This design was run with a modified .lib file in place of the original IHP SG13G2 PDK's. Gate delays, capacitances and power were changed (see the excerpt below), so these are not the results of the original IHP SG13G2. The PDK's .lef, .gds and wire RC files are unchanged.

### config.mk
export PLATFORM = ihp-sg13g2
export DESIGN_NAME = abus_slave
export DESIGN_NICKNAME = d
export VERILOG_FILES = /design/src/rtl/abus_slave.sv
export SDC_FILE = /design/constraint.sdc
export NUM_CORES = 1
export LEC_CHECK = 0
export BUFFER_PORTS_ARGS = -buffer_cell sg13g2_buf_2
export CORE_MARGIN = 25
export CORE_UTILIZATION = 46
export CTS_CLUSTER_SIZE = 5
export DETAILED_ROUTE_END_ITERATION = 16
export LIB_FILES = /design/modified/sg13g2_stdcell_typ_1p20V_25C.lib
export PLACE_DENSITY = 0.74
export SLEW_MARGIN = 40
export SYNTH_ARGS = -nofsm -noshare
export SYNTH_HDL_FRONTEND = slang
export SYNTH_SLANG_ARGS = --single-unit
### constraint.sdc
create_clock -name abus_clk -period 1.3 [get_ports abus_clk]
set_clock_uncertainty 0.05 [all_clocks]
set_input_delay 0.065 -clock abus_clk [delete_from_list [all_inputs] [get_ports abus_clk]]
set_output_delay 0.065 -clock abus_clk [all_outputs]
set_load 0.005 [all_outputs]
### src/rtl/abus_slave.sv
// abus responder: IDLE (decode window) | ACCESS (local strobe held, timeout count) | RESP (ack held until sreq drops).
// Returns are zero whenever idle so the interconnect can OR all slaves together.
module abus_slave #(
  parameter int                    ADDR_WIDTH = 16,
  parameter int                    DATA_WIDTH = 16,
  parameter logic [ADDR_WIDTH-1:0] BASE_ADDR  = '0,
  parameter int                    WIN_BITS   = 8,
  parameter int                    TIMEOUT    = 15,
  localparam int                   SW         = $clog2(DATA_WIDTH + 1)
) (
  input  logic                  abus_clk,
  input  logic                  abus_rstb,
  input  logic                  abus_sreq,
  input  logic                  abus_sgrant,
  input  logic                  abus_swrite,
  input  logic                  abus_sread,
  input  logic                  abus_sabort,
  input  logic [ADDR_WIDTH-1:0] abus_saddress,
  input  logic [DATA_WIDTH-1:0] abus_swdata,
  input  logic [SW-1:0]         abus_sstrb,
  input  logic [SW-1:0]         abus_skeep,
  output logic                  abus_sack,
  output logic                  abus_serr,
  output logic [DATA_WIDTH-1:0] abus_srdata,
  output logic                  reg_write,
  output logic                  reg_read,
  output logic [WIN_BITS-1:0]   reg_addr,
  output logic [DATA_WIDTH-1:0] reg_wdata,
  output logic [DATA_WIDTH-1:0] reg_wmask,
  input  logic [DATA_WIDTH-1:0] reg_rdata,
  input  logic                  reg_ready,
  input  logic                  reg_err
);

  localparam int CW = (TIMEOUT < 1) ? 1 : $clog2(TIMEOUT + 1);

  typedef enum logic [1:0] {S_IDLE, S_ACCESS, S_RESP} state_t;

  state_t                state_q, state_d;
  logic [CW-1:0]         cnt_q, cnt_d;
  logic                  is_read_q, is_read_d;
  logic [SW-1:0]         keep_q, keep_d;
  logic                  sack_q, sack_d;
  logic                  serr_q, serr_d;
  logic [DATA_WIDTH-1:0] srdata_q, srdata_d;
  logic                  reg_write_q, reg_write_d;
  logic                  reg_read_q, reg_read_d;
  logic [WIN_BITS-1:0]   reg_addr_q, reg_addr_d;
  logic [DATA_WIDTH-1:0] reg_wdata_q, reg_wdata_d;
  logic [DATA_WIDTH-1:0] reg_wmask_q, reg_wmask_d;
  logic                  hit;
  logic                  go_idle;

  // Lane count to LSB mask; counts of DATA_WIDTH or more give all ones.
  function automatic logic [DATA_WIDTH-1:0] len_mask(input logic [SW-1:0] n);
    logic [DATA_WIDTH-1:0] m;
    for (int i = 0; i < DATA_WIDTH; i++) m[i] = (32'(n) > 32'(i));
    return m;
  endfunction

  always_comb begin
    state_d     = state_q;
    cnt_d       = cnt_q;
    is_read_d   = is_read_q;
    keep_d      = keep_q;
    sack_d      = sack_q;
    serr_d      = serr_q;
    srdata_d    = srdata_q;
    reg_write_d = reg_write_q;
    reg_read_d  = reg_read_q;
    reg_addr_d  = reg_addr_q;
    reg_wdata_d = reg_wdata_q;
    reg_wmask_d = reg_wmask_q;
    go_idle     = 1'b0;
    hit = abus_sreq & abus_sgrant &
          (abus_saddress[ADDR_WIDTH-1:WIN_BITS] == BASE_ADDR[ADDR_WIDTH-1:WIN_BITS]);

    case (state_q)
      S_IDLE: begin
        if (hit && abus_sabort) begin
          state_d  = S_RESP;
          sack_d   = 1'b1;
          serr_d   = 1'b0;
          srdata_d = '0;
        end else if (hit && abus_swrite) begin
          state_d     = S_ACCESS;
          cnt_d       = '0;
          is_read_d   = 1'b0;
          reg_write_d = 1'b1;
          reg_addr_d  = abus_saddress[WIN_BITS-1:0];
          reg_wdata_d = abus_swdata;
          reg_wmask_d = len_mask(abus_sstrb);
        end else if (hit && abus_sread) begin
          state_d     = S_ACCESS;
          cnt_d       = '0;
          is_read_d   = 1'b1;
          keep_d      = abus_skeep;
          reg_read_d  = 1'b1;
          reg_addr_d  = abus_saddress[WIN_BITS-1:0];
          reg_wdata_d = '0;
          reg_wmask_d = '0;
        end
      end
      S_ACCESS: begin
        // A vanished master outranks everything: nobody is left to take the ack.
        if (!abus_sreq) begin
          go_idle = 1'b1;
        end else if (reg_ready) begin
          state_d     = S_RESP;
          reg_write_d = 1'b0;
          reg_read_d  = 1'b0;
          sack_d      = 1'b1;
          serr_d      = reg_err;
          srdata_d    = is_read_q ? (reg_rdata & len_mask(keep_q)) : '0;
        end else if (abus_sabort || (cnt_q == CW'(TIMEOUT))) begin
          state_d     = S_RESP;
          reg_write_d = 1'b0;
          reg_read_d  = 1'b0;
          sack_d      = 1'b1;
          serr_d      = !abus_sabort;
          srdata_d    = '0;
        end else begin
          cnt_d = cnt_q + CW'(1);
        end
      end
      S_RESP: begin
        if (!abus_sreq) go_idle = 1'b1;
      end
      default: go_idle = 1'b1;
    endcase

    if (go_idle) begin
      state_d     = S_IDLE;
      cnt_d       = '0;
      is_read_d   = 1'b0;
      keep_d      = '0;
      sack_d      = 1'b0;
      serr_d      = 1'b0;
      srdata_d    = '0;
      reg_write_d = 1'b0;
      reg_read_d  = 1'b0;
      reg_addr_d  = '0;
      reg_wdata_d = '0;
      reg_wmask_d = '0;
    end
  end

  always_ff @(posedge abus_clk) begin
    if (!abus_rstb) begin
      state_q     <= S_IDLE;
      cnt_q       <= '0;
      is_read_q   <= 1'b0;
      keep_q      <= '0;
      sack_q      <= 1'b0;
      serr_q      <= 1'b0;
      srdata_q    <= '0;
      reg_write_q <= 1'b0;
      reg_read_q  <= 1'b0;
      reg_addr_q  <= '0;
      reg_wdata_q <= '0;
      reg_wmask_q <= '0;
    end else begin
      state_q     <= state_d;
      cnt_q       <= cnt_d;
      is_read_q   <= is_read_d;
      keep_q      <= keep_d;
      sack_q      <= sack_d;
      serr_q      <= serr_d;
      srdata_q    <= srdata_d;
      reg_write_q <= reg_write_d;
      reg_read_q  <= reg_read_d;
      reg_addr_q  <= reg_addr_d;
      reg_wdata_q <= reg_wdata_d;
      reg_wmask_q <= reg_wmask_d;
    end
  end

  assign abus_sack   = sack_q;
  assign abus_serr   = serr_q;
  assign abus_srdata = srdata_q;
  assign reg_write   = reg_write_q;
  assign reg_read    = reg_read_q;
  assign reg_addr    = reg_addr_q;
  assign reg_wdata   = reg_wdata_q;
  assign reg_wmask   = reg_wmask_q;

endmodule

### ihp-sg13g2_excerpts/config.mk
# Some lines of ihp-sg13g2/config.mk
# The design's config.mk overrides what is set with ?=.
export DONT_USE_CELLS += \
sg13g2_lgcp_1 \
sg13g2_sighold \
sg13g2_slgcp_1 \
sg13g2_dfrbp_2
export IO_PLACER_V ?= Metal2
export IO_PLACER_H ?= Metal3
export CORE_MARGIN ?= 17.5
export PLACE_DENSITY ?= 0.65
export MIN_ROUTING_LAYER    ?= Metal2
export MAX_ROUTING_LAYER    ?= Metal5
### ihp-sg13g2_excerpts/tech.lef
# Some lines of ihp-sg13g2/lef/sg13g2_tech.lef
LAYER Metal1
  TYPE ROUTING ;
  DIRECTION HORIZONTAL ;
  PITCH 0.42 ;
  WIDTH 0.16 ;
END Metal1
LAYER Metal2
  TYPE ROUTING ;
  DIRECTION VERTICAL ;
  PITCH 0.48 ;
  WIDTH 0.20 ;
END Metal2
LAYER Metal3
  TYPE ROUTING ;
  DIRECTION HORIZONTAL ;
  PITCH 0.42 ;
  WIDTH 0.20 ;
END Metal3
LAYER Metal4
  TYPE ROUTING ;
  DIRECTION VERTICAL ;
  PITCH 0.48 ;
  WIDTH 0.20 ;
END Metal4
LAYER Metal5
  TYPE ROUTING ;
  DIRECTION HORIZONTAL ;
  PITCH 0.42 ;
  WIDTH 0.20 ;
END Metal5
# Some lines of ihp-sg13g2/lef/sg13g2_stdcell.lef
SITE CoreSite
  CLASS CORE ;
  SIZE 0.48 BY 3.78 ;
END CoreSite
### ihp-sg13g2_excerpts/setRC.tcl
# Some lines of ihp-sg13g2/setRC.tcl
# kohm/um and pF/um, for estimates until the routed wires are extracted.
set_layer_rc -layer Metal2 -resistance 2.53519E-03 -capacitance 1.69121E-04
set_layer_rc -layer Metal3 -resistance 1.54329E-03 -capacitance 1.82832E-04
set_layer_rc -layer Metal4 -resistance 6.31424E-04 -capacitance 1.66454E-04
set_layer_rc -layer Metal5 -resistance 6.84051E-04 -capacitance 8.57431E-05
set_wire_rc -signal -resistance 2.07259E-03 -capacitance 1.73072E-04
set_wire_rc -clock -resistance 2.48603E-03 -capacitance 1.44812E-04
### ihp-sg13g2_excerpts/modified/cells.lib
/* modified .lib: these are not the original PDK's values */
/* An excerpt, not the whole library; the values are the modified ones that the flow read. It holds,
   for a selection of cell families, the type with the most instances after synthesis (run 1). It
   also covers part of the worst setup path after synthesis (run 1). Some of that path's arcs have
   their delay table, with only the index points near the path's slews and loads. Further tables are
   examples, with their first few index points only. Everything else is left out. */
/* /design/modified/sg13g2_stdcell_typ_1p20V_25C.lib (modified) */
library (sg13g2_stdcell_typ_1p20V_25C) {
  delay_model : table_lookup;
  capacitive_load_unit (1,pf);
  leakage_power_unit : "1pW";
  time_unit : "1ns";
  voltage_unit : "1V";
  nom_voltage : 1.2;
  power_lut_template (POWER_7x7ds1) {
    variable_1 : input_transition_time;
    variable_2 : total_output_net_capacitance;
  }
  lu_table_template (TIMING_DELAY_7x7ds1) {
    variable_1 : input_net_transition;
    variable_2 : total_output_net_capacitance;
  }
  power_lut_template (passive_POWER_7x1ds1) {
    variable_1 : input_transition_time;
  }
  cell (sg13g2_a21oi_1) {
    area : 9.072;
    cell_leakage_power : 85.8578;
    pin (Y) {
      direction : "output";
      function : "!((A1*A2)+B1)";
      max_capacitance : 0.3;
      timing () {
        related_pin : "A1";
        timing_sense : negative_unate;
        timing_type : combinational;
        cell_rise (TIMING_DELAY_7x7ds1) {
          index_1 ("0.0186, 0.0966");
          index_2 ("0.001, 0.0234, 0.039");
          values ( \
            "0.055354, 0.21087, 0.317108", \
            "0.0857244, 0.249171, 0.35591" \
          );
        }
      }
    }
    pin (A1) {
      direction : "input";
      capacitance : 0.00274267;
    }
    pin (A2) {
      direction : "input";
      capacitance : 0.00277504;
    }
    pin (B1) {
      direction : "input";
      capacitance : 0.00261924;
    }
  }
  cell (sg13g2_and2_1) {
    area : 9.072;
    cell_leakage_power : 71.5572;
    pin (X) {
      direction : "output";
      function : "(A*B)";
      max_capacitance : 0.3;
      timing () {
        related_pin : "A";
        timing_sense : positive_unate;
        timing_type : combinational;
        cell_rise (TIMING_DELAY_7x7ds1) {
          index_1 ("0.174, 0.3294");
          index_2 ("0.001, 0.0234, 0.039");
          values ( \
            "0.106454, 0.169274, 0.208303", \
            "0.133025, 0.198441, 0.237252" \
          );
        }
      }
    }
    pin (A) {
      direction : "input";
      capacitance : 0.00203405;
    }
    pin (B) {
      direction : "input";
      capacitance : 0.0020289;
    }
  }
  cell (sg13g2_buf_1) {
    area : 7.2576;
    cell_leakage_power : 77.2219;
    pin (X) {
      direction : "output";
      function : "A";
      max_capacitance : 0.3;
    }
    pin (A) {
      direction : "input";
      capacitance : 0.00210495;
    }
  }
  cell (sg13g2_buf_4) {
    area : 14.5152;
    pin (X) {
      direction : "output";
      function : "A";
      max_capacitance : 1.2;
      timing () {
        related_pin : "A";
        timing_sense : positive_unate;
        timing_type : combinational;
        cell_fall (TIMING_DELAY_7x7ds1) {
          index_1 ("0.0966, 0.174");
          index_2 ("0.001, 0.0936");
          values ( \
            "0.110828, 0.183211", \
            "0.138223, 0.212921" \
          );
        }
      }
    }
    pin (A) {
      direction : "input";
      capacitance : 0.003443;
    }
  }
  cell (sg13g2_dfrbpq_1) {
    area : 48.9888;
    cell_leakage_power : 255.258;
    pin (Q) {
      direction : "output";
      function : "IQ";
      max_capacitance : 0.3;
      timing () {
        related_pin : "CLK";
        timing_sense : non_unate;
        timing_type : rising_edge;
        cell_rise (TIMING_DELAY_7x7ds1) {
          index_1 ("0.0186, 0.0966, 0.174");
          index_2 ("0.001, 0.0234");
          values ( \
            "0.159438, 0.225987", \
            "0.197761, 0.264896", \
            "0.223943, 0.290955" \
          );
        }
      }
    }
    pin (CLK) {
      direction : "input";
      capacitance : 0.00249271;
      internal_power () {
        rise_power (passive_POWER_7x1ds1) {
          index_1 ("0.0186, 0.0966");
          values ( \
            "0.00762229, 0.00735574" \
          );
        }
      }
    }
    pin (D) {
      direction : "input";
      capacitance : 0.00127766;
    }
    pin (RESET_B) {
      direction : "input";
      capacitance : 0.00457799;
    }
    ff (IQ,IQN) {
      clear : "RESET_B'";
      clocked_on : "CLK";
      next_state : "D";
    }
  }
  cell (sg13g2_inv_1) {
    area : 5.4432;
    cell_leakage_power : 32.1316;
    pin (Y) {
      direction : "output";
      function : "!(A)";
      max_capacitance : 0.3;
      timing () {
        related_pin : "A";
        timing_sense : negative_unate;
        timing_type : combinational;
        cell_rise (TIMING_DELAY_7x7ds1) {
          index_1 ("0.0186, 0.0966, 0.174");
          index_2 ("0.001, 0.0234");
          values ( \
            "0.0189195, 0.0781051", \
            "0.0366467, 0.117189", \
            "0.0455026, 0.148148" \
          );
        }
      }
    }
    pin (A) {
      direction : "input";
      capacitance : 0.00326889;
    }
  }
  cell (sg13g2_mux2_1) {
    area : 18.144;
    cell_leakage_power : 118.243;
    pin (X) {
      direction : "output";
      function : "(!S*A0)+(S*A1)";
      max_capacitance : 0.3;
      timing () {
        related_pin : "A0";
        timing_sense : positive_unate;
        timing_type : combinational;
        cell_rise (TIMING_DELAY_7x7ds1) {
          index_1 ("0.0186, 0.0966");
          index_2 ("0.001, 0.0234");
          values ( \
            "0.106535, 0.201764", \
            "0.154424, 0.250102" \
          );
        }
      }
    }
    pin (A0) {
      direction : "input";
      capacitance : 0.00241908;
    }
    pin (A1) {
      direction : "input";
      capacitance : 0.00250961;
    }
    pin (S) {
      direction : "input";
      capacitance : 0.00439377;
    }
  }
  cell (sg13g2_nand2_1) {
    area : 7.2576;
    cell_leakage_power : 40.6228;
    pin (Y) {
      direction : "output";
      function : "!(A*B)";
      max_capacitance : 0.3;
      internal_power () {
        related_pin : "B";
        rise_power (POWER_7x7ds1) {
          index_1 ("0.0186, 0.0966, 0.174");
          index_2 ("0.001, 0.0234, 0.039");
          values ( \
            "0.00113171, 0.00121731, 0.00120299", \
            "0.0010432, 0.00113833, 0.00114134", \
            "0.0011107, 0.00110255, 0.00112408" \
          );
        }
      }
    }
    pin (A) {
      direction : "input";
      capacitance : 0.00222217;
    }
    pin (B) {
      direction : "input";
      capacitance : 0.00229315;
    }
  }
  cell (sg13g2_nand2b_2) {
    area : 14.5152;
    pin (Y) {
      direction : "output";
      function : "!(!A_N*B)";
      max_capacitance : 0.6;
      timing () {
        related_pin : "A_N";
        timing_sense : positive_unate;
        timing_type : combinational;
        cell_fall (TIMING_DELAY_7x7ds1) {
          index_1 ("0.0186, 0.0966");
          index_2 ("0.001, 0.0468, 0.078");
          values ( \
            "0.102741, 0.229644, 0.311068", \
            "0.149312, 0.27649, 0.358019" \
          );
        }
      }
    }
    pin (A_N) {
      direction : "input";
      capacitance : 0.00169375;
    }
    pin (B) {
      direction : "input";
      capacitance : 0.00432406;
    }
  }
  cell (sg13g2_nor2_1) {
    area : 7.2576;
    cell_leakage_power : 63.0219;
    pin (Y) {
      direction : "output";
      function : "!(A+B)";
      max_capacitance : 0.3;
    }
    pin (A) {
      direction : "input";
      capacitance : 0.00276702;
    }
    pin (B) {
      direction : "input";
      capacitance : 0.00265634;
    }
  }
  cell (sg13g2_nor4_2) {
    area : 21.7728;
    pin (Y) {
      direction : "output";
      function : "!(A+B+C+D)";
      max_capacitance : 0.6;
      timing () {
        related_pin : "C";
        timing_sense : negative_unate;
        timing_type : combinational;
        cell_rise (TIMING_DELAY_7x7ds1) {
          index_1 ("0.0186, 0.0966");
          index_2 ("0.001, 0.0468");
          values ( \
            "0.105213, 0.421482", \
            "0.13244, 0.451523" \
          );
        }
      }
    }
    pin (A) {
      direction : "input";
      capacitance : 0.00524058;
    }
    pin (B) {
      direction : "input";
      capacitance : 0.00520262;
    }
    pin (C) {
      direction : "input";
      capacitance : 0.00516157;
    }
    pin (D) {
      direction : "input";
      capacitance : 0.00503591;
    }
  }
  cell (sg13g2_o21ai_1) {
    area : 9.072;
    cell_leakage_power : 62.0536;
    pin (Y) {
      direction : "output";
      function : "!((A1+A2)*B1)";
      max_capacitance : 0.3;
      timing () {
        related_pin : "A1";
        timing_sense : negative_unate;
        timing_type : combinational;
        cell_rise (TIMING_DELAY_7x7ds1) {
          index_1 ("0.0186, 0.0966, 0.174");
          index_2 ("0.001, 0.0234");
          values ( \
            "0.062831, 0.210209", \
            "0.0896274, 0.24067", \
            "0.107051, 0.266739" \
          );
        }
      }
      internal_power () {
        related_pin : "B1";
        rise_power (POWER_7x7ds1) {
          index_1 ("0.0186, 0.0966, 0.174");
          index_2 ("0.001, 0.0234, 0.039");
          values ( \
            "0.00189875, 0.00247455, 0.002466", \
            "0.0017268, 0.00220992, 0.00225361", \
            "0.00189305, 0.00204774, 0.00220062" \
          );
        }
      }
    }
    pin (A1) {
      direction : "input";
      capacitance : 0.00354013;
    }
    pin (A2) {
      direction : "input";
      capacitance : 0.00350763;
    }
    pin (B1) {
      direction : "input";
      capacitance : 0.00337011;
    }
  }
  cell (sg13g2_or2_1) {
    area : 9.072;
    cell_leakage_power : 102.257;
    pin (X) {
      direction : "output";
      function : "(A+B)";
      max_capacitance : 0.3;
      timing () {
        related_pin : "A";
        timing_sense : positive_unate;
        timing_type : combinational;
        cell_rise (TIMING_DELAY_7x7ds1) {
          index_1 ("0.0186, 0.0966, 0.174");
          index_2 ("0.001, 0.0234");
          values ( \
            "0.0434024, 0.0942026", \
            "0.0720184, 0.123222", \
            "0.0904727, 0.142345" \
          );
        }
      }
    }
    pin (A) {
      direction : "input";
      capacitance : 0.00219719;
    }
    pin (B) {
      direction : "input";
      capacitance : 0.00204444;
    }
  }
  cell (sg13g2_tiehi) {
    area : 7.2576;
    cell_leakage_power : 31.3557;
    pin (L_HI) {
      direction : "output";
      function : "1";
    }
  }
}
(results with the modified .lib)
== Use of the excerpt's cells after synthesis (run 1) ==
{| class="wikitable"
|+ Cells by type
! cell type !! count !! area (um^2)
|-
| dfrbpq_1 || 72 || 3527.2
|-
| o21ai_1 || 59 || 535.2
|-
| nand2_1 || 57 || 413.7
|-
| inv_1 || 38 || 206.8
|-
| a21oi_1 || 26 || 235.9
|-
| buf_1 || 14 || 101.6
|-
| and2_1 || 12 || 108.9
|-
| nor2_1 || 12 || 87.1
|-
| or2_1 || 9 || 81.6
|-
| mux2_1 || 5 || 90.7
|-
| nand2b_2 || 2 || 29.0
|-
| nor4_2 || 1 || 21.8
|-
| buf_4 || 1 || 14.5
|-
| tiehi || 1 || 7.3
|-
| other types (19) || 71 || 763.8
|-
| all cells || 380 || 6225.1
|}

== Cell delays on the worst setup path before layout (run 1) ==
No wires, ideal clock.

* Path type: input -> register
* Input arrival: 0.0650 ns

{| class="wikitable"
|+ Arcs
! cell type !! timing arc !! transitions !! input transition (ns) !! load (pF) !! cell delay (ns) !! output arrival (ns)
|-
| nand2b_2 || A_N->Y || fall->fall || 0.0000 || 0.0079 || 0.1108 || 0.1758
|-
| nor4_2 || C->Y || fall->rise || 0.0480 || 0.0214 || 0.2565 || 0.4323
|-
| and2_1 || A->X || rise->rise || 0.2742 || 0.0099 || 0.1492 || 0.5815
|-
| nand4_1 || D->Y || rise->fall || 0.0536 || 0.0033 || 0.1378 || 0.7193
|-
| buf_4 || A->X || fall->fall || 0.1038 || 0.0398 || 0.1438 || 0.8631
|-
| buf_8 || A->X || fall->fall || 0.0520 || 0.0335 || 0.1004 || 0.9635
|-
| o21ai_1 || A1->Y || fall->rise || 0.0323 || 0.0013 || 0.0693 || 1.0328
|}

* Arrival: 1.0328 ns
* Required time: 1.1217 ns
* Setup slack: 0.0889 ns

(results with the modified .lib)
==> results of run 1 <==
worst max-delay path, delay by kind of cell:
family / cells / cell delay [ns]
AO/OA/AOI/OAI: 3 / 0.36
buffers and inverters: 4 / 0.78
AND/OR/NAND/NOR: 2 / 0.24
how the worst max path moves through the flow:
stage	start	to	cells past startpoint
6_report	abus_rstb	reg_wdata[3]	9
5_1_grt	state_q[1]	reg_wdata[3]	7
4_1_cts	state_q[1]	reg_wdata[11]	7
3_5_place_dp	abus_saddress[9]	reg_addr[0]	7
3_3_place_gp	abus_saddress[14]	keep_q[4]	7
2_1_floorplan	abus_saddress[9]	reg_wmask[3]	7
state kept, by name, indices dropped and copies added (netlist names):
| signal | cells |
|---|---|
| reg_write | 1 |
| is_read_q | 1 |
| keep_q | 5 |
| reg_read | 1 |
| reg_wdata | 16 |
| state_q | 2 |
| abus_sack | 1 |
| cnt_q | 4 |
| abus_srdata | 16 |
| reg_wmask | 16 |
| reg_addr | 8 |
| abus_serr | 1 |
routing by layer:
| metal | routed length [um] | GRT usage [%] |
|---|---|---|
| Metal2 | 8469 | 19.66 |
| Metal3 | 7128 | 12.17 |
| Metal5 | 0 | 0 |
| Metal4 | 493 | 0.3184 |
cell usage in the layout (no fill, tap or decap), types with 4 or more instances in the layout:
cell type        n
a21oi_1         26
buf_2          142
mux2_1           5
buf_4            4
and2_1          12
a21o_1           6
inv_1           38
nand2b_1        11
buf_1           29
nand2_1         57
dfrbpq_1        70
o21ai_1         59
or2_1            9
tiehi           72
buf_8           19
nand3_1         21
nand4_1          8
nor2_1          11
dlygate4sd3_1   59
nor3_1           4
area by class of cell:
class	instances	area, um^2
clock buffers	25	464.5
fillers	594	3571
inverters	38	206.8
multi-input cells	251	2319
flip-flops and latches	72	3531
tie cells	72	522.5
repair buffers	228	2504
power groups by stage:
stage	clock network [W]	logic [W]	registers [W]
finish	0.00131	0.000261	0.00207
global route	0.00143	0.000290	0.00206
CTS	0.00135	0.000247	0.00206
detailed placement	0	0.000165	0.00209
global placement	0	0.000162	0.00209
floorplan	0	0.0000716	0.00209
logic make-up after synthesis:
| logic type | count (synthesis) | share of synthesized area, % |
|---|---|---|
| simple gates | 151 | 21.25 |
| other cells | 1 | 0.1166 |
| compound gates | 95 | 14.43 |
| mux | 5 | 1.457 |
| buf+inv | 56 | 6.092 |
| flops | 72 | 56.66 |
what timing repair did:
action | 4_1_cts | 5_1_grt
setup buffers | 1 | 6
hold endpoints to repair | 65 | 0
setup endpoints to repair | 1 | 65
gates resized for setup | 0 | 8
pin swaps | 1 | 5
hold buffers | 59 | 0
through the flow:
stage	TNS, ns	worst slack [ns]	power, W
finish	0	0.03391	0.003635
global route	-0.05690	-0.01418	0.003784
CTS	0	0.003569	0.003657
detailed placement	-0.01715	-0.01119	0.002254
global placement	0	0.05454	0.002251
floorplan	0	0.08889	0.002160
==> summary.txt, run 1 <==
Die
  • DIE HEIGHT: 166.3 um
  • Initial Util: between 40% and 50%
  • Total Die Area: about 28000 um^2
  • Io pins: 127
  • Die width: 166.3 um
  • Tap Count: 0
  • FP Rows: 30
  • CORE AREA: 13120 um^2

Clocking
  • CTS tree: done
  • Total CTS buffers: 17
  • # clock sinks: 72
  • Clk buf depth: 2
  • Clk Latency, worst-skew pair: 0.36 ns
  • H-Tree Depth: 4
  • Clk root buf: buf_4
  • CTS clk-pin slew, worst paths: 0.04 ns

STA
  • Relative slew slack: ~91%
  • Part of the cycle the worst path needs: just under 100%
  • Max-fanout violation count: 1
  • RSZ-0062 raised after global routing: yes
  • Final hold violations: 0
  • Max Freq: approximately 800 MHz
  • Min cycle time layout: ~1.3 ns
  • Final Setup Violations: 0
  • Final Max Slew Viols: 0
  • Worst hold slack: 0.03270 ns
  • Slew of the pin with the lowest slew margin: between 0.2 and 0.25 ns

Place
  • GPL Wtd Cong: 0.5637
  • DPL Wire Length: 12160 um
  • Placed standard-cell area: 8043 um^2
  • Placed Instances: around 600
  • Port-buffer cells: 126

Logic synthesis
  • Sequential share of the synthesized area: 56.66%
  • Flops & latches, synth: 72
  • Area of the mapped netlist: 6225 um^2
  • Leading cell types by count after synthesis: dfrbpq_1, o21ai_1, nand2_1
  • Cell with the most instances after synthesis: dfrbpq_1
  • Syn Area/Cell: 16.38 um^2
  • Synth area leader: dfrbpq_1
  • Syn. warnings: 1
  • Largest cells by area after synthesis: dfrbpq_1, o21ai_1, nand2_1
  • Top_reg_cell synth: dfrbpq_1
  • Distinct cells, synth: 33
  • Post-Syn Instances: 380
  • Post-synth top area share: 56.66%

Drt
  • Antenna violation net count after detailed routing: 0
  • Vias/cell: between 5 and 6
  • DR WL/cell: 23.46 um
  • WL final: 16090 um
  • Vias: ~3500
  • TritonRoute pass-1 iters: 4
  • Iter 0 DRT Violations: 180
  • # DRC: 0

Worst setup path
  • Reg2Reg Setup Slack: 0.06 ns
  • CP cell instances: dlygate4sd3_1 -> buf_2 -> nor2b_1 -> a22oi_1 -> a21oi_2 -> buf_8 -> buf_1 -> nand2_1 -> o21ai_1
  • Startpoint types: input port
  • Crit path DAT: about 1.4 ns
  • R2r startpoint: state_q[1]
  • CP endpoint kind: flop
  • Largest stage delay, worst path: 0.39 ns
  • CP max FO: 8
  • Slowest CP cell: dlygate4sd3_1
  • WP data required: 1.47 ns
  • Crit Path Class: input port to flop
  • R2r worst-path depth: 7
  • Reg-to-Reg End: abus_srdata[11]

Power
  • Net switching power: roughly 0.0007 W
  • VDD IR max: 4061 uV
  • Static Leak: 170.8 nW
  • P per Cell Area: between 300 and 400 nW/um^2
  • Clock network fraction of total power: 36.0%
  • Logic pwr share: 7.2%
  • Sequential Power Share: 56.8%
  • P_int: 0.002940 W
  • Sw Share: between 10% and 20%

Min path
  • Hold path depth: 4
  • Hold EP: cnt_q[3]
  • Hold Crit Start: abus_sreq
  • Hold crit path type: input port to flop

GRT
  • GRT Overall Usage: 7.825%
  • Initial antenna violation count: 0
  • Largest net degree at the start of global routing: 17
  • GR Overflow Total: 0
  • First-pass GRT wire length: 24600 um
  • Vias in the first global route: 3615

Finish
  • N_diodes: 0
  • Area growth syn-to-layout: 53.37%
  • Proportion of layout cells with a drive suffix above 1: between 20% and 30%
  • Nets@finish: 747
  • Fin area: 9547 um^2
  • Final core area utilization: 72.78%
  • Layout Cells excl Fill: 686

Status
  • Outcome: finished with violations
  • Violated checks: fanout limit

Flow run
  • Max-cap violations: 0
(Power assumes the default switching activity.)
==> run 2, diff against run 1 <==
PLACE_DENSITY = 0.77   (was 0.74)
(results with the modified .lib)
==> run 2 against run 1 <==
Net effect:
- the flow still finishes with violations (fanout limit)
- via count up 0.29%
- maximum frequency up 3.9%
- cell count unchanged
- critical path depth down 1
- clock power about the same
- design area about the same
==> summary.txt, run 2 (synthesized netlist as in run 1, its figures left out) <==
Finish
  • Nets@finish: 747
  • Commonest non-fill, non-tap cell in the layout: buf_2
  • Most frequent cells in the layout: buf_2, tiehi, dfrbpq_1
  • # fillers: 575
  • Proportion of layout cells with a drive suffix above 1: about 27%
  • Fin area: 9556 um^2
  • Area growth syn-to-layout: 53.51%
  • N_diodes: 0

Die
  • CORE AREA: roughly 13000 um^2
  • Tap Count: 0
  • FP Rows: 30
  • Total Die Area: 27670 um^2
  • Io pins: 127
  • DIE HEIGHT: between 150 and 200 um
  • Die width: 166.3 um
  • Initial Util: a little under half

STA
  • Slew of the pin with the lowest slew margin: 0.2339 ns
  • Final Max Slew Viols: 0
  • Max Freq: 820.9 MHz
  • RSZ-0062 raised after global routing: yes
  • Final Setup Violations: 0
  • Min cycle time layout: 1.218 ns
  • Setup TNS: 0 ns
  • Max-fanout violation count: 1
  • Final WS setup: 0.08184 ns
  • Part of the cycle the worst path needs: approximately 94%
  • Relative slew slack: 90.67%
  • Final hold violations: 0

GRT
  • Initial antenna violation count: 0
  • Vias in the first global route: 3654
  • GRT Overall Usage: 8.105%
  • GR Overflow Total: 0
  • Largest net degree at the start of global routing: 17
  • First-pass GRT wire length: 25640 um

Drt
  • TritonRoute pass-1 iters: 4
  • # DRC: 0
  • Iter 0 DRT Violations: ~220
  • DR WL/cell: 24.13 um
  • Vias/cell: 5.060
  • Vias: 3471
  • Antenna violation net count after detailed routing: 0
  • WL final: between 15000 and 20000 um

Place
  • GPL Wtd Cong: 0.5323
  • Pre-CTS setup slack: -0.05135 ns
  • DPL Wire Length: 12070 um
  • Port-buffer cells: 126
  • Placed standard-cell area: 8025 um^2

Power
  • P per Cell Area: between 300 and 400 nW/um^2
  • VDD IR max: between 6000 and 7000 uV
  • Static Leak: 172.6 nW

Flow run
  • Max-cap violations: 0

Clocking
  • Clk buf depth: 2
  • Clk root buf: buf_4
  • H-Tree Depth: 4
  • CTS clk-pin slew, worst paths: around 0.040 ns
  • # clock sinks: 72
  • CTS tree: done
  • Clk Latency, worst-skew pair: 0.36 ns
  • Total CTS buffers: 17

Worst setup path
  • Crit Path Class: input port to flop
  • CP max FO: 8
  • CP endpoint kind: flop
  • WP data required: approximately 1.5 ns
  • Startpoint types: input port
  • Crit path DAT: 1.39 ns

Status
  • Outcome: finished with violations
  • Violated checks: fanout limit

Min path
  • Hold crit path type: input port to flop
[run 2: changes by cell type in the layout (fill, tap and decap cells not counted), sizes merged]
cell / before / now
buf: 194 / 196
dlygate4sd3: 59 / 57
[run 2: power by group]
group	internal [W]	switching [W]	total, W
clock network	0.000741	0.000566	0.00131
registers	0.00207	0.000000330	0.00207
logic	0.000130	0.000127	0.000257
[run 2: worst paths after layout]
kind | start | end | slack [ns] | depth (start not counted)
worst max-delay path | abus_rstb | abus_srdata[12] | 0.08 | 8
worst min-delay path | abus_saddress[11] | is_read_q | 0.02 | 5
worst max register to register | state_q[1] | abus_srdata[11] | 0.09 | 6
worst min register to register | reg_wdata[0] | reg_wdata[0] | 0.24 | 2
[run 2: critical path: stages]
cell           delay (ns)
dlygate4sd3_1        0.39
buf_2                0.12
nor2b_2              0.13
a22oi_1              0.15
or2_1                0.13
a21o_2               0.19
buf_8                0.11
o21ai_1              0.09
[run 2: area by class of cell]
| cell class | count | area [um^2] | area share, % |
|---|---|---|---|
| sequential | 72 | 3534 | 36.99 |
| timing repair buffer | 228 | 2488 | 26.03 |
| multi-input combinational | 251 | 2341 | 24.49 |
| tie | 72 | 522.5 | 5.468 |
| clock buffer | 25 | 464.5 | 4.860 |
| inverter | 38 | 206.8 | 2.164 |
[run 2: what timing repair did]
item	in CTS	in global routing
pin swaps	0	10
setup endpoints to repair	31	66
setup buffers	3	7
hold endpoints to repair	63	1
hold buffers	56	1
gates resized for setup	1	20
[run 2: metrics by stage]
step,hold slack (ns),power [W],std cells,utilization [%]
3_5_place_dp,0.1941,0.002248,595,61.18
4_1_cts,0.001027,0.003646,679,71.89
5_1_grt,0.009291,0.003797,686,72.85
3_3_place_gp,0.1908,0.002244,595,61.18
2_1_floorplan,0.1194,0.002160,451,-
6_report,0.01739,0.003629,686,72.85
[run 2: layer usage]
| metal | up-vias | wire (um) | GRT usage, % | share of wire, % |
|---|---|---|---|---|
| Metal2 | 1532 | 9167 | 21.24 | 55 |
| Metal3 | 74 | 6964 | 12.02 | 42 |
| Metal1 | 1863 | - | - | - |
| Metal4 | 2 | 412 | 0.2069 | 2.5 |
| Metal5 | - | 10 | 0 | 0.060 |
==> run 3, diff against run 2 <==
ABC_AREA = 1   (was not set)
CORE_UTILIZATION = 47   (was 46)
PLACE_DENSITY = 0.78   (was 0.77)
(results with the modified .lib)
==> run 3 against run 2 <==
Net effect:
- the flow finishes with violations (fanout limit, setup timing)
- combinational power grew to 7.6 times the previous value
- count of clock-buffer cells in the layout unchanged
- first-iteration DRC count grew 12%
- die area up 4.6%
- total power is 61% higher
- design area increased by 7.9%
- critical path depth is 2 higher
- critical path type is now flop to flop
- largest cell class unchanged
- highest routed layer unchanged
==> summary.txt, run 3 <==
Finish
  • Nets@finish: around 850
  • N_diodes: 0
  • Fin area: 10310 um^2
  • Proportion of layout cells with a drive suffix above 1: between 20% and 30%
  • Area growth syn-to-layout: 52.03%
  • Footprint of the multi-input gates: 2794 um^2
  • Most frequent cells in the layout: buf_2, nand2_1, tiehi
  • # fillers: 640
  • Reg area: 3534 um^2
  • Commonest non-fill, non-tap cell in the layout: buf_2

Logic synthesis
  • Largest cells by area after synthesis: dfrbpq_1, nand2_1, a21oi_1
  • Cell with the most instances after synthesis: nand2_1
  • Post-Syn Instances: 463
  • Post-synth top area share: 52.01%
  • Syn Area/Cell: 14.65 um^2
  • Syn. warnings: 1
  • Top_reg_cell synth: dfrbpq_1
  • Distinct cells, synth: 25
  • Sequential share of the synthesized area: 52.01%
  • Area of the mapped netlist: 6782 um^2
  • Flops & latches, synth: 72
  • Leading cell types by count after synthesis: nand2_1, dfrbpq_1, nor2_1
  • Synth area leader: dfrbpq_1

Drt
  • # DRC: 0
  • Vias: a little over 4000
  • TritonRoute pass-1 iters: 5
  • Vias/cell: ~5.2
  • DR WL/cell: 23.20 um
  • Antenna violation net count after detailed routing: 0
  • WL final: around 18000 um
  • Iter 0 DRT Violations: approximately 250

GRT
  • GR Overflow Total: 0
  • Largest net degree at the start of global routing: 17
  • Vias in the first global route: roughly 4100
  • First-pass GRT wire length: 26880 um
  • Initial antenna violation count: 0
  • GRT Overall Usage: 8.289%

Worst setup path
  • Startpoint types: flop
  • CP cell instances: nand2_2 -> nor3_2 -> o21ai_1 -> nand2_2 -> nand2_2 -> nor2_2 -> buf_2 -> buf_8 -> nand2_2 -> nor2b_1
  • Crit path DAT: 1.56 ns
  • WP data required: 1.50 ns
  • Slowest CP cell: dfrbpq_2
  • R2r startpoint: cnt_q[1]
  • CP endpoint kind: flop
  • Crit Path Class: flop to flop
  • CP most frequent cell: nand2_2
  • R2r worst-path depth: 10
  • Crit path launch: cnt_q[1]
  • CP max FO: 8
  • Largest stage delay, worst path: 0.20 ns

Clocking
  • CTS tree: done
  • Clk buf depth: 2
  • H-Tree Depth: 4
  • Clk Latency, worst-skew pair: 0.36 ns
  • Clk root buf: buf_4
  • # clock sinks: 72
  • Total CTS buffers: 17
  • CTS clk-pin slew, worst paths: 0.04 ns

Place
  • GPL Wtd Cong: ~0.54
  • Pre-CTS setup slack: -0.08924 ns
  • Port-buffer cells: approximately 130
  • Placed standard-cell area: 8667 um^2
  • DPL Wire Length: 13450 um

Die
  • FP Rows: 31
  • Tap Count: 0
  • Total Die Area: 28940 um^2
  • Die width: ~170 um
  • CORE AREA: 14010 um^2
  • Initial Util: 48.43%
  • Io pins: 127
  • DIE HEIGHT: 170.1 um

STA
  • Part of the cycle the worst path needs: 104.9%
  • Setup TNS: -0.4584 ns
  • Final hold violations: 0
  • RSZ-0062 raised after global routing: yes
  • Final Max Slew Viols: 0
  • Max Freq: between 700 and 800 MHz
  • Min cycle time layout: 1.363 ns
  • Max-fanout violation count: 1
  • Relative slew slack: 86.74%
  • Final Setup Violations: 14
  • Slew of the pin with the lowest slew margin: 0.3324 ns
  • Final WS setup: -0.06313 ns

Status
  • Outcome: finished with violations
  • Violated checks: fanout limit, setup timing

Power
  • VDD IR max: about 16000 uV
  • Static Leak: 179.9 nW
  • P per Cell Area: around 570 nW/um^2

Flow run
  • Max-cap violations: 0

Min path
  • Hold path depth: 5
  • Hold crit path type: input port to flop
  • Hold Crit Start: abus_sstrb[3]
run 3: changes by cell type after synthesis, sizes merged, moves of 10 or more:
cell and change:
o21ai -10, a21oi +25, nor2 +57, nand2b -10
inv +15, nand2 +32
run 3: final timing paths:
kind                    end  slack [ns]
max reg2reg  abus_srdata[4]       -0.06
min           reg_wmask[12]        0.03
max          abus_srdata[4]       -0.06
min reg2reg       reg_write        0.25
run 3: repair_timing:
action / 4_1_cts / 5_1_grt
hold buffers: 53 / 0
setup buffers: 3 / 14
resized for setup: 2 / 43
endpoints found under the setup margin: 20 / 50
hold endpoints to repair: 53 / 0
pin swaps: 2 / 16
run 3: metal layers:
layer	GRT usage [%]	vias up	wire length, um	share of wire (%)
Metal1	-	2122	-	-
Metal3	11.80	178	7017	38
Metal2	22.37	1818	10200	56
Metal5	0	-	22	0.12
Metal4	0.2189	4	1015	5.6
run 3: layout make-up:
type	instances	area share [%]
clock buffers	25	4.505
inverters	53	2.886
multi-input cells	319	27.10
repair buffers	246	26.17
tie cells	72	5.068
flip-flops and latches	72	34.28
run 3: report_power, final:
part	internal, W	switching, W
logic	0.000815	0.00114
registers	0.00244	0.000148
clock network	0.000741	0.000565
run 3: metrics by stage:
| step | util, % | instances | total power, W | hold slack (ns) |
|---|---|---|---|---|
| 3_5_place_dp | 61.89 | 693 | 0.004048 | 0.1972 |
| 3_3_place_gp | 61.89 | 693 | 0.003981 | 0.1901 |
| 4_1_cts | 71.65 | 774 | 0.005465 | 0.003770 |
| 2_1_floorplan | - | 534 | 0.003525 | 0.1185 |
| 5_1_grt | 73.62 | 787 | 0.006243 | 0.01973 |
| 6_report | 73.62 | 787 | 0.005850 | 0.02944 |
run 3: cells by family (layout without fill, tap and decap cells):
logic type / after synthesis / in the layout / share of synthesized area, %
and+or+nand+nor: 218 / 218 / 26.48
DFF: 72 / 72 / 52.01
other: 1 / 72 / 0.1070
buffers and inverters: 71 / 324 / 7.892
AOI/OAI and AO/OA: 101 / 101 / 13.51
run 3: worst max-delay path: cells and delay by family, from the launching register on:
family / cells / cell delay, ns
simple gates: 7 / 0.65
buf+inv: 2 / 0.25
flops: 1 / 0.20
compound gates: 1 / 0.12
